--- src/rtl/byteblast_pkg.sv ---
// Shared types and constants for the ram_streamer access engine.
package byteblast_pkg;

    typedef enum logic [1:0] {
        IDLE,
        WRITE,
        READ,
        DRAIN
    } stream_state_t;

    localparam int unsigned RAM_READ_LATENCY = 1;
    localparam int unsigned OUT_BUFFER_DEPTH = 2;

endpackage

--- src/rtl/ram_streamer_fifo2.sv ---
// Two-entry buffer that holds RAM read data until the dump stream accepts it.
module fifo2 #(
    parameter int DATA_BITS = 8
) (
    input  logic                 clk,
    input  logic                 reset_n,
    input  logic                 push,
    input  logic [DATA_BITS-1:0] push_data,
    input  logic                 pop,
    output logic [DATA_BITS-1:0] head,
    output logic [1:0]           occupancy
);

    logic [DATA_BITS-1:0] slot [2];
    logic                 wr_ptr;
    logic                 rd_ptr;
    logic [1:0]           count;

    // NOTE: registers update with <= so every branch sees the pre-edge values of its neighbours.
    // NOTE: the two slots are reset too, so the head (and out_data) reads 0 out of reset.
    always_ff @(posedge clk or negedge reset_n) begin
        if (!reset_n) begin
            slot[0] <= '0;
            slot[1] <= '0;
            wr_ptr  <= 1'b0;
            rd_ptr  <= 1'b0;
            count   <= '0;
        end else begin
            if (push) begin
                slot[wr_ptr] <= push_data;
                wr_ptr       <= ~wr_ptr;
            end
            if (pop) begin
                rd_ptr <= ~rd_ptr;
            end
            count <= count + {1'b0, push} - {1'b0, pop};
        end
    end

    assign head      = slot[rd_ptr];
    assign occupancy = count;

endmodule

--- src/rtl/ram_streamer.sv ---
// Command-driven burst engine: loads a byte stream into the RAM or dumps RAM bytes onto a stream.
module ram_streamer
    import byteblast_pkg::*;
#(
    parameter int ADDRESS_BITS = 6,
    parameter int DATA_BITS    = 8
) (
    input  logic                    clk,
    input  logic                    reset_n,
    input  logic                    cmd_valid,
    output logic                    cmd_ready,
    input  logic                    cmd_write,
    input  logic [ADDRESS_BITS-1:0] cmd_address,
    input  logic [ADDRESS_BITS-1:0] cmd_length,
    input  logic                    in_valid,
    output logic                    in_ready,
    input  logic [DATA_BITS-1:0]    in_data,
    output logic                    out_valid,
    input  logic                    out_ready,
    output logic [DATA_BITS-1:0]    out_data,
    output logic                    busy,
    output logic                    ram_enable,
    output logic [ADDRESS_BITS-1:0] ram_address,
    output logic [DATA_BITS-1:0]    ram_data_in,
    input  logic [DATA_BITS-1:0]    ram_data_out
);

    stream_state_t               state;
    stream_state_t               next_state;
    logic [ADDRESS_BITS-1:0]     addr;
    logic [ADDRESS_BITS-1:0]     remaining;
    logic [RAM_READ_LATENCY-1:0] read_pipe;
    logic                        inflight;
    logic                        issue;
    logic                        pop;
    logic                        accept;
    logic                        write_beat;
    logic                        drain_done;
    logic [2:0]                  level;
    logic [1:0]                  occupancy;

    assign inflight = read_pipe[RAM_READ_LATENCY-1];
    assign pop      = out_valid && out_ready;
    assign accept   = (state == IDLE) && cmd_valid;

    // Issue only if the buffer can still absorb this read once the in-flight one lands.
    assign level      = {1'b0, occupancy} + {2'b0, inflight} - {2'b0, pop};
    assign issue      = (state == READ) && (level < 3'(OUT_BUFFER_DEPTH));
    assign write_beat = (state == WRITE) && in_valid;
    assign drain_done = !inflight && ((occupancy == 2'd0) || (occupancy == 2'd1 && pop));

    always_ff @(posedge clk or negedge reset_n) begin
        if (!reset_n) begin
            state <= IDLE;
        end else begin
            state <= next_state;
        end
    end

    // NOTE: next_state defaults to state before the case, so no path leaves it unassigned (no latch).
    always_comb begin
        next_state = state;
        case (state)
            IDLE:  if (cmd_valid) next_state = cmd_write ? WRITE : READ;
            WRITE: if (write_beat && remaining == '0) next_state = IDLE;
            READ:  if (issue && remaining == '0) next_state = DRAIN;
            DRAIN: if (drain_done) next_state = IDLE;
            default: next_state = IDLE;
        endcase
    end

    always_comb begin
        cmd_ready   = 1'b0;
        in_ready    = 1'b0;
        ram_enable  = 1'b0;
        ram_data_in = '0;
        case (state)
            IDLE: cmd_ready = 1'b1;
            WRITE: begin
                in_ready    = 1'b1;
                ram_enable  = in_valid;
                ram_data_in = in_data;
            end
            default: ;
        endcase
    end

    assign busy        = (state != IDLE);
    assign ram_address = addr;

    always_ff @(posedge clk or negedge reset_n) begin
        if (!reset_n) begin
            addr      <= '0;
            remaining <= '0;
            read_pipe <= '0;
        end else begin
            read_pipe <= RAM_READ_LATENCY'({read_pipe, issue});
            if (accept) begin
                addr      <= cmd_address;
                remaining <= cmd_length;
            end else if (write_beat || issue) begin
                addr      <= addr + 1'b1;
                remaining <= remaining - 1'b1;
            end
        end
    end

    fifo2 #(
        .DATA_BITS(DATA_BITS)
    ) u_out_fifo (
        .clk       (clk),
        .reset_n   (reset_n),
        .push      (inflight),
        .push_data (ram_data_out),
        .pop       (pop),
        .head      (out_data),
        .occupancy (occupancy)
    );

    assign out_valid = (occupancy != 2'd0);

endmodule

--- config.mk ---
export PLATFORM = asap7
export DESIGN_NAME = ram_streamer
export DESIGN_NICKNAME = d
export VERILOG_FILES = /design/src/rtl/byteblast_pkg.sv /design/src/rtl/ram_streamer_fifo2.sv /design/src/rtl/ram_streamer.sv
export SDC_FILE = /design/constraint.sdc
export NUM_CORES = 1
export LEC_CHECK = 0
export ABC_CLOCK_PERIOD_IN_PS = 320
export BUFFER_PORTS_ARGS = -buffer_cell BUFx2_ASAP7_75t_R
export CAP_MARGIN = 20
export CORE_UTILIZATION = 35
export CORNER = TC
export DETAILED_ROUTE_END_ITERATION = 12
export PLACE_DENSITY_LB_ADDON = 0.12
export SYNTH_ARGS = -nofsm -noshare
export SYNTH_HDL_FRONTEND = slang
export SYNTH_HIERARCHICAL = 1
export SYNTH_MINIMUM_KEEP_SIZE = 0
export SYNTH_SLANG_ARGS = --single-unit
--- constraint.sdc ---
# times in ps, capacitances in fF
create_clock -name clk -period 320 [get_ports clk]
set_clock_uncertainty 5 [all_clocks]
set_input_delay 0 -clock clk [delete_from_list [all_inputs] [get_ports clk]]
set_output_delay 0 -clock clk [all_outputs]
set_load 10 [all_outputs]
==> results of run 1 <==
==> report_power, final <==
part	total (mW)	switching, mW	internal [mW]
Clock	0.0877	0.0471	0.0407
Sequential	0.294	0.0684	0.225
Combinational	0.666	0.384	0.282
Total	1.05	0.499	0.548
==> layout make-up <==
class / count / area, um^2
clock buffer: 7 / 0.744
clock inverter: 1 / 0.0729
fill: 546 / 43.0
inverter: 35 / 1.63
multi-input combinational: 147 / 15.4
sequential: 35 / 13.3
tap: 68 / 1.98
tie: 35 / 1.53
timing repair buffer: 125 / 9.21
==> cells by family (layout without fill, tap and decap cells) <==
group	Yosys count	in the layout	share of synthesized area, %
AND/OR/NAND/NOR	66	66	19.4
AO/OA/AOI/OAI	77	77	27.0
flip-flops	35	35	41.9
buffers and inverters	48	168	9.39
XOR/XNOR	4	4	2.07
other	2	35	0.276
==> metal layers <==
layer	global-route usage, %	share of wire [%]
M5	2.72	5.8
M4	2.00	6.9
M7	0	0
M2	14.2	41
M6	0	0
M3	12.7	47
==> flip-flops by register name, indices dropped and copies added, names as in the netlist <==
| signal | count |
|---|---|
| state | 2 |
| remaining | 6 |
| u_out_fifo/rd_ptr | 1 |
| u_out_fifo/wr_ptr | 1 |
| u_out_fifo/slot | 16 |
| u_out_fifo/occupancy | 2 |
| ram_address | 6 |
| inflight | 1 |
==> cells in the mapped netlist, drive strengths merged <==
cell type and n:
NOR2 5, AND2 6, AO221 1, AND3 19, OA211 5, AOI22 3, AND4 2, OA22 2
TIEHI 2, BUF 13, AO22 12, OR2 2, OA21 22, XNOR2 4, OAI21 2, OR3 4
AO211 1, OR4 3, DFFASRHQN 35, AO21 22, INV 35, AO32 4, NAND2 25, AOI21 3
==> tightest hold or removal path: stages <==
cell and delay, ps:
BUFx2 18, AOI21x1 27, AO21x1 26, AOI22x1 10
==> final timing paths <==
kind | startpoint | to | slack [ps]
worst min register to register | ram_address[2] | ram_address[2] | 63
worst max register to register | state[1] | remaining[4] | 20
max in group asynchronous | reset_n | remaining[0] | 264
min in group asynchronous | reset_n | u_out_fifo/slot[13] | 10
worst min-delay path | in_valid | ram_address[2] | 3
worst max-delay path | state[1] | remaining[4] | 20
==> metrics by stage <==
step	instances	utilization (%)	setup slack, ps
6_report	453	50.5	20.2
3_5_place_dp	387	44.7	30.8
2_1_floorplan	265	-	6.18
4_1_cts	453	50.5	21.9
3_3_place_gp	387	44.7	38.4
5_1_grt	453	50.5	9.76
==> what timing repair did <==
item	in CTS	in global routing
hold buffers	58	0
resized for setup	0	0
endpoints found under the hold margin	66	0
==> results.md, run 1 <==
* CP Buf/Inv Count at 2
* Hold Crit Class: input pin to flop
* Hold path depth at 4
* Num rows at 34
* Worst reg2reg path depth at 7
* CTS Buffer Depth at 2
* Placed standard-cell area at 38.8 um^2
* Antenna viol nets, final at 0
* Layout Nets at 418
* H-tree depth at 2
* Status: finished, final reports clean
* Fin crit period at 300 ps
* Sequential share of the synthesized area at 41.9%
* Largest net degree at the start of global routing at 36
* DR vias at 2623
* Drt drc at 0
* Area grow syn2layout at 38.2%
* Post-route design area at 43.8 um^2
* DR pass1 iterations at 2
* Flops & latches, synth at 35
* Highest Clock Rate at 3.34 GHz
* PwrDens at 23900 mW/mm^2
* Ant. Diodes at 0
* VDD IR-drop max at 6.01 mV
* Worst path slowest cell: DFFASRHQNx1
* Pleak at 30.9 nW
* Final hold violations at 0
* Kind of critical path: flop to flop
* M4 wire len at 47 um
* Gr usage total at 6.44%
* Most common cell after layout, fill and taps aside: BUFx2
* Inserted Clock Buffers at 5
* Slowest stage delay, CP at 90 ps
* CP Capture Type: flop
* M3 wire len at 316 um
* Total gr overflow at 0
* Post-synth cell types at 33
* Largest area contributor in the netlist: DFFASRHQNx1
* Starting Density at 36.5%
* Max-Cap Viols at 0
* Slew Viols, Final at 0
* M2 wire length at 275 um
* Core area at 86.8 um^2
* Syn. warnings at 33
* Global-route wire length before repair at 1140 um
* Number of global-route vias before repair at 2521
* CP required at 357 ps
* Io pins at 61
* Synth top area share at 41.9%
* Slew HR at 51.5%
* TritonCTS clock tree: built
* Clock slew at reported path FFs at 37 ps
* Final setup viols at 0
* Crit-path cells: NAND2x2 -> INVx2 -> NAND2x1 -> AND2x2 -> AO32x1 -> BUFx2 -> AO22x1
* Die H at 11.5 um
* Detail Placement HPWL at 472 um
* CP top delay family: simple AND/OR/NAND/NOR gates
* GPL Wtd Cong at 0.538
* Detailed-route vias per instance at 5.79
* Setup crit start kind: flop
* CP Max Fanout at 14
* Synth top area cells: DFFASRHQNx1, OA21x2, AO21x1, NAND2x1, AND3x1
* Layout cell share with drive strength beyond 1 at 49.4%
* Unrepaired setup endpoints after global routing: no
* Netlist Area Pre-Place at 31.7 um^2
* Most frequent cells in the layout: BUFx2, DFFASRHQNx1, TIEHIx1
* # Post-CTS Setup Buffers at 0
* DRT Wirelength at 678 um
* DIE AREA at 133 um^2
* Clock root cell: BUFx2
* Worst skew pair latency at 54 ps
* CTS Sinks at 35
* Setup tns final at 0 ps
* Hold WS at 3.28 ps
* Final period utilization at 93.7%
* Measured slew at the worst slew-check pin at 155 ps
* Total Power at 1.05 mW
* Die Wd at 11.5 um
* DR iter-0 viols at 55
* Port Buf Inserts at 60
* Critical path depth at 7
* Syn avg cell area at 0.137 um^2
* Crit path arrival time at 337 ps
* Syn Inst Count at 232
* Wire per inst at 1.50 um
(Power assumes the default switching activity.)
==> run 2, diff against run 1 <==
ABC_CLOCK_PERIOD_IN_PS = 350   (was 320)
clock period = 350 ps   (was 320 ps; I/O delays follow)
==> run 2 against run 1 <==
Compared with the run above: utilization is 0.39 points lower; via count is 0.76% higher; flip-flop and latch count stayed put; global-route usage is 0.098 points lower; first-iteration DRC count is 33% lower; sequential power is 7.8% lower; cell area is 0.77% lower; final cell count is 0.66% lower; critical path depth is 1 lower; combinational power is 9.9% lower; maximum frequency is 4.0% lower; routed wire length is 0.74% higher; critical endpoint is now remaining[3].
==> results.md, run 2 (same netlist as run 1, synthesis figures left out) <==
* Status: finished, final reports clean
* DR pass1 iterations at 3 (+1)
* Fillers at 495 (-9.3%)
* Antenna viol nets, final at 0 (unchanged)
* Io pins at 61 (unchanged)
* Placed standard-cell area at 38.5 um^2 (-0.68%)
* CP required at 382 ps (+25 ps)
* Core area at 86.8 um^2 (unchanged)
* Slowest stage delay, CP at 72 ps (-18 ps)
* Detailed-route vias per instance at 5.87 (+1.4%)
* DR vias at 2643 (+0.76%)
* Wire per inst at 1.52 um (+1.4%)
* Largest net degree at the start of global routing at 36 (unchanged)
* Max FFs per register at 16 (unchanged)
* Die Wd at 11.5 um (unchanged)
* Setup crit start kind: flop
* NetSw at 458 uW (-8.3%)
* CTS Buffer Depth at 2 (unchanged)
* DRT Wirelength at 683 um (+0.74%)
* Gr usage total at 6.34% (-0.098 points)
* Most frequent cells in the layout: BUFx2, DFFASRHQNx1, TIEHIx1
* Unrepaired setup endpoints after global routing: no
* PwrDens at 21700 mW/mm^2 (-9.1%)
* CTS Sinks at 35 (unchanged)
* Area grow syn2layout at 37.2%
* Highest Clock Rate at 3.20 GHz (-4.0%)
* Sw Ratio at 48.5% (+0.77 points)
* CP Max Fanout at 14 (unchanged)
* Clock root cell: BUFx2
* GPL Wtd Cong at 0.544 (+1.2%)
* Number of global-route vias before repair at 2643 (+4.8%)
* # Post-CTS Setup Buffers at 0 (unchanged)
* Num rows at 34 (unchanged)
* Worst path slowest cell: DFFASRHQNx1
* # resized after CTS at 0 (unchanged)
* Worst reg2reg path depth at 6 (-1)
* Drt drc at 0 (unchanged)
* Detail Placement HPWL at 471 um (-0.13%)
* Most common cell after layout, fill and taps aside: BUFx2
* Max-Cap Viols at 0 (unchanged)
* Hold path depth at 5 (+1)
* Starting Density at 36.5% (unchanged)
* Final setup viols at 0 (unchanged)
* Final period utilization at 89.2% (-4.5 points)
* DR iter-0 viols at 37 (-33%)
* Clock slew at reported path FFs at 37 ps (about the same)
* Setup tns final at 0 ps (unchanged)
* Seq pwr share at 28.7% (+0.7 points)
* Worst skew pair latency at 54 ps (about the same)
* Clk pwr share at 7.8% (-0.6 points)
* Measured slew at the worst slew-check pin at 158 ps (+2.36 ps)
* Area of the multi-input gates at 15.4 um^2 (unchanged)
* Inserted Clock Buffers at 5 (unchanged)
* Final hold violations at 0 (unchanged)
* Kind of critical path: flop to flop
* Layout Nets at 415 (-0.72%)
* Pleak at 30.4 nW (-1.6%)
* VDD IR-drop max at 6.41 mV (+6.5%)
* Power Internal at 487 uW (-11%)
* TritonCTS clock tree: built
* Ant. Diodes at 0 (unchanged)
* Register area at 13.3 um^2 (unchanged)
* Slew Viols, Final at 0 (unchanged)
* Slew HR at 50.7% (-0.74 points)
* Crit-path cells: INVx2 -> INVx1 -> OA211x2 -> AOI22x1 -> NAND2x1 -> AO22x1
* DIE AREA at 133 um^2 (unchanged)
* Crit path arrival time at 344 ps (+7 ps)
* Comb power frac at 63.5% (about the same)
* CP Capture Type: flop
* Die H at 11.5 um (unchanged)
* Global-route wire length before repair at 1130 um (-0.61%)
* Layout cell share with drive strength beyond 1 at 49.0% (-0.40 points)
* Largest Register: u_out_fifo/slot
* Port Buf Inserts at 60 (unchanged)
* Fin crit period at 312 ps (+12.4 ps)
* Post-route design area at 43.5 um^2 (-0.77%)
* H-tree depth at 2 (unchanged)
* Total gr overflow at 0 (unchanged)
* Hold Buf Count CTS at 58 (unchanged)
* Hold Crit Class: input pin to flop
==> run 2: cell type report <==
type                       count  area share (%)
multi-input combinational    147            35.3
sequential                    35            30.5
timing repair buffer         122            20.6
tap                           68            4.56
inverter                      35            3.76
tie                           35            3.52
clock buffer                   6            1.31
clock inverter                 2           0.403
==> run 2: critical path: cells and delay by family, from the launching register on <==
family / cells / cell delay (ps)
compound gates: 3 / 108
flops: 1 / 72
buf+inv: 2 / 39
simple gates: 1 / 68
==> run 2: worst paths after layout <==
| path | from | to | slack, ps |
|---|---|---|---|
| worst max-delay path | u_out_fifo/occupancy[0] | remaining[3] | 38 |
| worst min-delay path | ram_data_out[5] | u_out_fifo/slot[5] | 3 |
| worst max register to register | u_out_fifo/occupancy[0] | remaining[3] | 38 |
| worst min register to register | ram_address[2] | ram_address[2] | 62 |
| max in group asynchronous | reset_n | remaining[0] | 294 |
| min in group asynchronous | reset_n | u_out_fifo/slot[6] | 10 |
==> run 2: power groups by stage <==
stage	logic (mW)	clock network (mW)	registers [mW]
floorplan	0.518	0	0.255
global placement	0.565	0	0.275
detailed placement	0.567	0	0.275
CTS	0.601	0.0750	0.271
global route	0.624	0.0779	0.276
finish	0.600	0.0738	0.271
==> run 2: per-layer routing <==
layer  vias to the layer above  GRT usage [%]  share of wire (%)  wire [um]
M7                           -              0                  0          0
M6                           0              0                  0          0
M5                           0           2.23                4.7         32
M4                          35           2.57                8.3         57
M3                         126           13.5                 49        338
M2                        1433           12.6                 37        255
M1                        1049              -                  -          -
==> run 2: through the flow <==
stage	setup slack, ps	util, %	power (mW)	hold WS, ps	std cells
2_1_floorplan	36.2	-	0.773	-26.2	265
3_3_place_gp	49.5	44.4	0.840	22.9	384
3_5_place_dp	44.4	44.4	0.842	22.9	384
4_1_cts	40.0	50.1	0.947	2.94	450
5_1_grt	24.3	50.1	0.979	1.96	450
6_report	37.8	50.1	0.945	3.15	450
==> run 3, diff against run 2 <==
ABC_CLOCK_PERIOD_IN_PS = 380   (was 350)
clock period = 380 ps   (was 350 ps; I/O delays follow)
==> run 3 against run 2 <==
Compared with the run above: routed wire length fell by 1.2%; maximum frequency is 7.9% lower; sequential power fell by 7.7%; hold slack lost 1.8 ps; cell area hardly changed; combinational power fell by 8.0%; register-to-register slack improved by 3 ps; critical path type unchanged; largest power group unchanged.
==> results.md, run 3 (same netlist as run 1, synthesis figures left out) <==
* M3 usage at 12.5% (-1.1 points)
* H-tree depth at 2 (unchanged)
* Die Wd at 11.5 um (unchanged)
* Gr usage total at 6.32% (-0.021 points)
* Port Buf Inserts at 60 (unchanged)
* Layout Nets at 415 (unchanged)
* Clock root cell: BUFx2
* TritonCTS clock tree: built
* Drt drc at 0 (unchanged)
* CTS Buffer Depth at 2 (unchanged)
* Setup crit start kind: flop
* Ant. Diodes at 0 (unchanged)
* PwrDens at 20000 mW/mm^2 (-7.9%)
* CP Capture Type: flop
* Max-Cap Viols at 0 (unchanged)
* Final hold violations at 0 (unchanged)
* Area grow syn2layout at 37.1% (about the same)
* Antenna viol nets, final at 0 (unchanged)
* GPL Wtd Cong at 0.545 (about the same)
* Total gr overflow at 0 (unchanged)
* Slew HR at 48.9% (-1.9 points)
* DR vias at 2665 (+0.83%)
* DIE AREA at 133 um^2 (unchanged)
* Num rows at 34 (unchanged)
* Kind of critical path: flop to flop
* Worst skew pair latency at 53 ps (about the same)
* M2 GRT Util at 13.8% (+1.3 points)
* Inserted Clock Buffers at 5 (unchanged)
* DR pass1 iterations at 2 (-1)
* GR Layer Usage M4 at 2.21% (-0.36 points)
* Global-route wire length before repair at 1130 um (about the same)
* Final setup viols at 0 (unchanged)
* M4 wire len at 50 um (-12%)
* Most common cell after layout, fill and taps aside: BUFx2
* M2 wire length at 263 um (+3.1%)
* Largest net degree at the start of global routing at 36 (unchanged)
* Highest Clock Rate at 2.95 GHz (-7.9%)
* Detail Placement HPWL at 465 um (-1.3%)
* Number of global-route vias before repair at 2566 (-2.9%)
* Io pins at 61 (unchanged)
* Pleak at 30.4 nW (-0.16%)
* Detailed-route vias per instance at 5.92 (+0.83%)
* Top Usage Layer GRT: M2
* CP required at 414 ps (+32 ps)
* Die H at 11.5 um (unchanged)
* Status: finished, final reports clean
* Setup tns final at 0 ps (unchanged)
* Clock slew at reported path FFs at 39 ps (+2 ps)
* DRT Wirelength at 675 um (-1.2%)
* Fin crit period at 339 ps (+26.7 ps)
* VDD IR-drop max at 5.34 mV (-17%)
* Slew Viols, Final at 0 (unchanged)
* Measured slew at the worst slew-check pin at 164 ps (+6.05 ps)
* Final period utilization at 89.2% (about the same)
* CTS Sinks at 35 (unchanged)
* Starting Density at 36.5% (unchanged)
* Largest Register: u_out_fifo/slot
* Unrepaired setup endpoints after global routing: no
* Wire per inst at 1.50 um (-1.2%)
* M3 wire len at 325 um (-3.8%)
* Crit path arrival time at 373 ps (+29 ps)
* Core area at 86.8 um^2 (unchanged)
* Most frequent cells in the layout: BUFx2, DFFASRHQNx1, TIEHIx1
* Layout cell share with drive strength beyond 1 at 49.0% (unchanged)
* Placed standard-cell area at 38.4 um^2 (-0.23%)
* # Post-CTS Setup Buffers at 0 (unchanged)
* DR iter-0 viols at 59 (+59%)
* CP Max Fanout at 13 (-1)
* Max FFs per register at 16 (unchanged)
* Fillers at 509 (+2.8%)
* Post-route design area at 43.4 um^2 (about the same)
* Hold Crit Class: input pin to flop
run 3: layout make-up:
type | instances | area (um^2) | share of cell area (%)
inverter | 35 | 1.63 | 3.76
clock buffer | 6 | 0.569 | 1.31
timing repair buffer | 122 | 8.94 | 20.6
clock inverter | 2 | 0.175 | 0.403
tie | 35 | 1.53 | 3.52
sequential | 35 | 13.3 | 30.5
tap | 68 | 1.98 | 4.56
multi-input combinational | 147 | 15.4 | 35.3
run 3: report_power, final:
part           internal (mW)  switching (mW)  total [mW]  leakage [nW]
Combinational          0.232           0.319       0.552          23.3
Sequential             0.190          0.0601       0.250          6.25
Clock                 0.0272          0.0410      0.0682         0.853
run 3: worst max-delay path: stages, from the launching register on:
cell	delay, ps
DFFASRHQNx1	88
INVx1	17
BUFx3	31
AND2x2	30
AOI21x1	37
NAND2x1	61
AO22x2	35
BUFx2	17
run 3: per-stage QoR:
stage / setup WS, ps / hold slack [ps] / util [%] / instances / power (mW)
after floorplan: 66.2 / -26.2 / - / 265 / 0.712
after global placement: 65.4 / 22.7 / 44.3 / 383 / 0.772
after detailed placement: 59.8 / 22.8 / 44.3 / 383 / 0.773
after CTS: 42.4 / 1.62 / 50.1 / 450 / 0.872
after global routing: 26.5 / 0.315 / 50.1 / 450 / 0.903
final: 41.0 / 1.38 / 50.1 / 450 / 0.870
run 3: metal layers:
metal  up-vias  part of all wire, %
M6           0                    0
M7           -                    0
M1        1049                    -
M2        1444                   39
M3         136                   48
M5           0                  5.2
M4          36                  7.4
run 3: repair_timing:
item | 4_1_cts | 5_1_grt
gates resized for setup | 0 | 0
endpoints found under the hold margin | 66 | 0
hold buffers | 59 | 0
run 3: worst paths after layout:
| path | depth (start not counted) | from | slack (ps) | end |
|---|---|---|---|---|
| setup / recovery | 7 | state[0] | 41 | ram_address[3] |
| hold / removal | 5 | ram_data_out[4] | 1 | u_out_fifo/slot[4] |
| setup reg to reg | 7 | state[0] | 41 | ram_address[3] |
| hold reg to reg | 1 | ram_address[2] | 62 | ram_address[2] |
| max in group asynchronous | 4 | reset_n | 321 | u_out_fifo/wr_ptr |
| min in group asynchronous | 4 | reset_n | 8 | u_out_fifo/slot[13] |
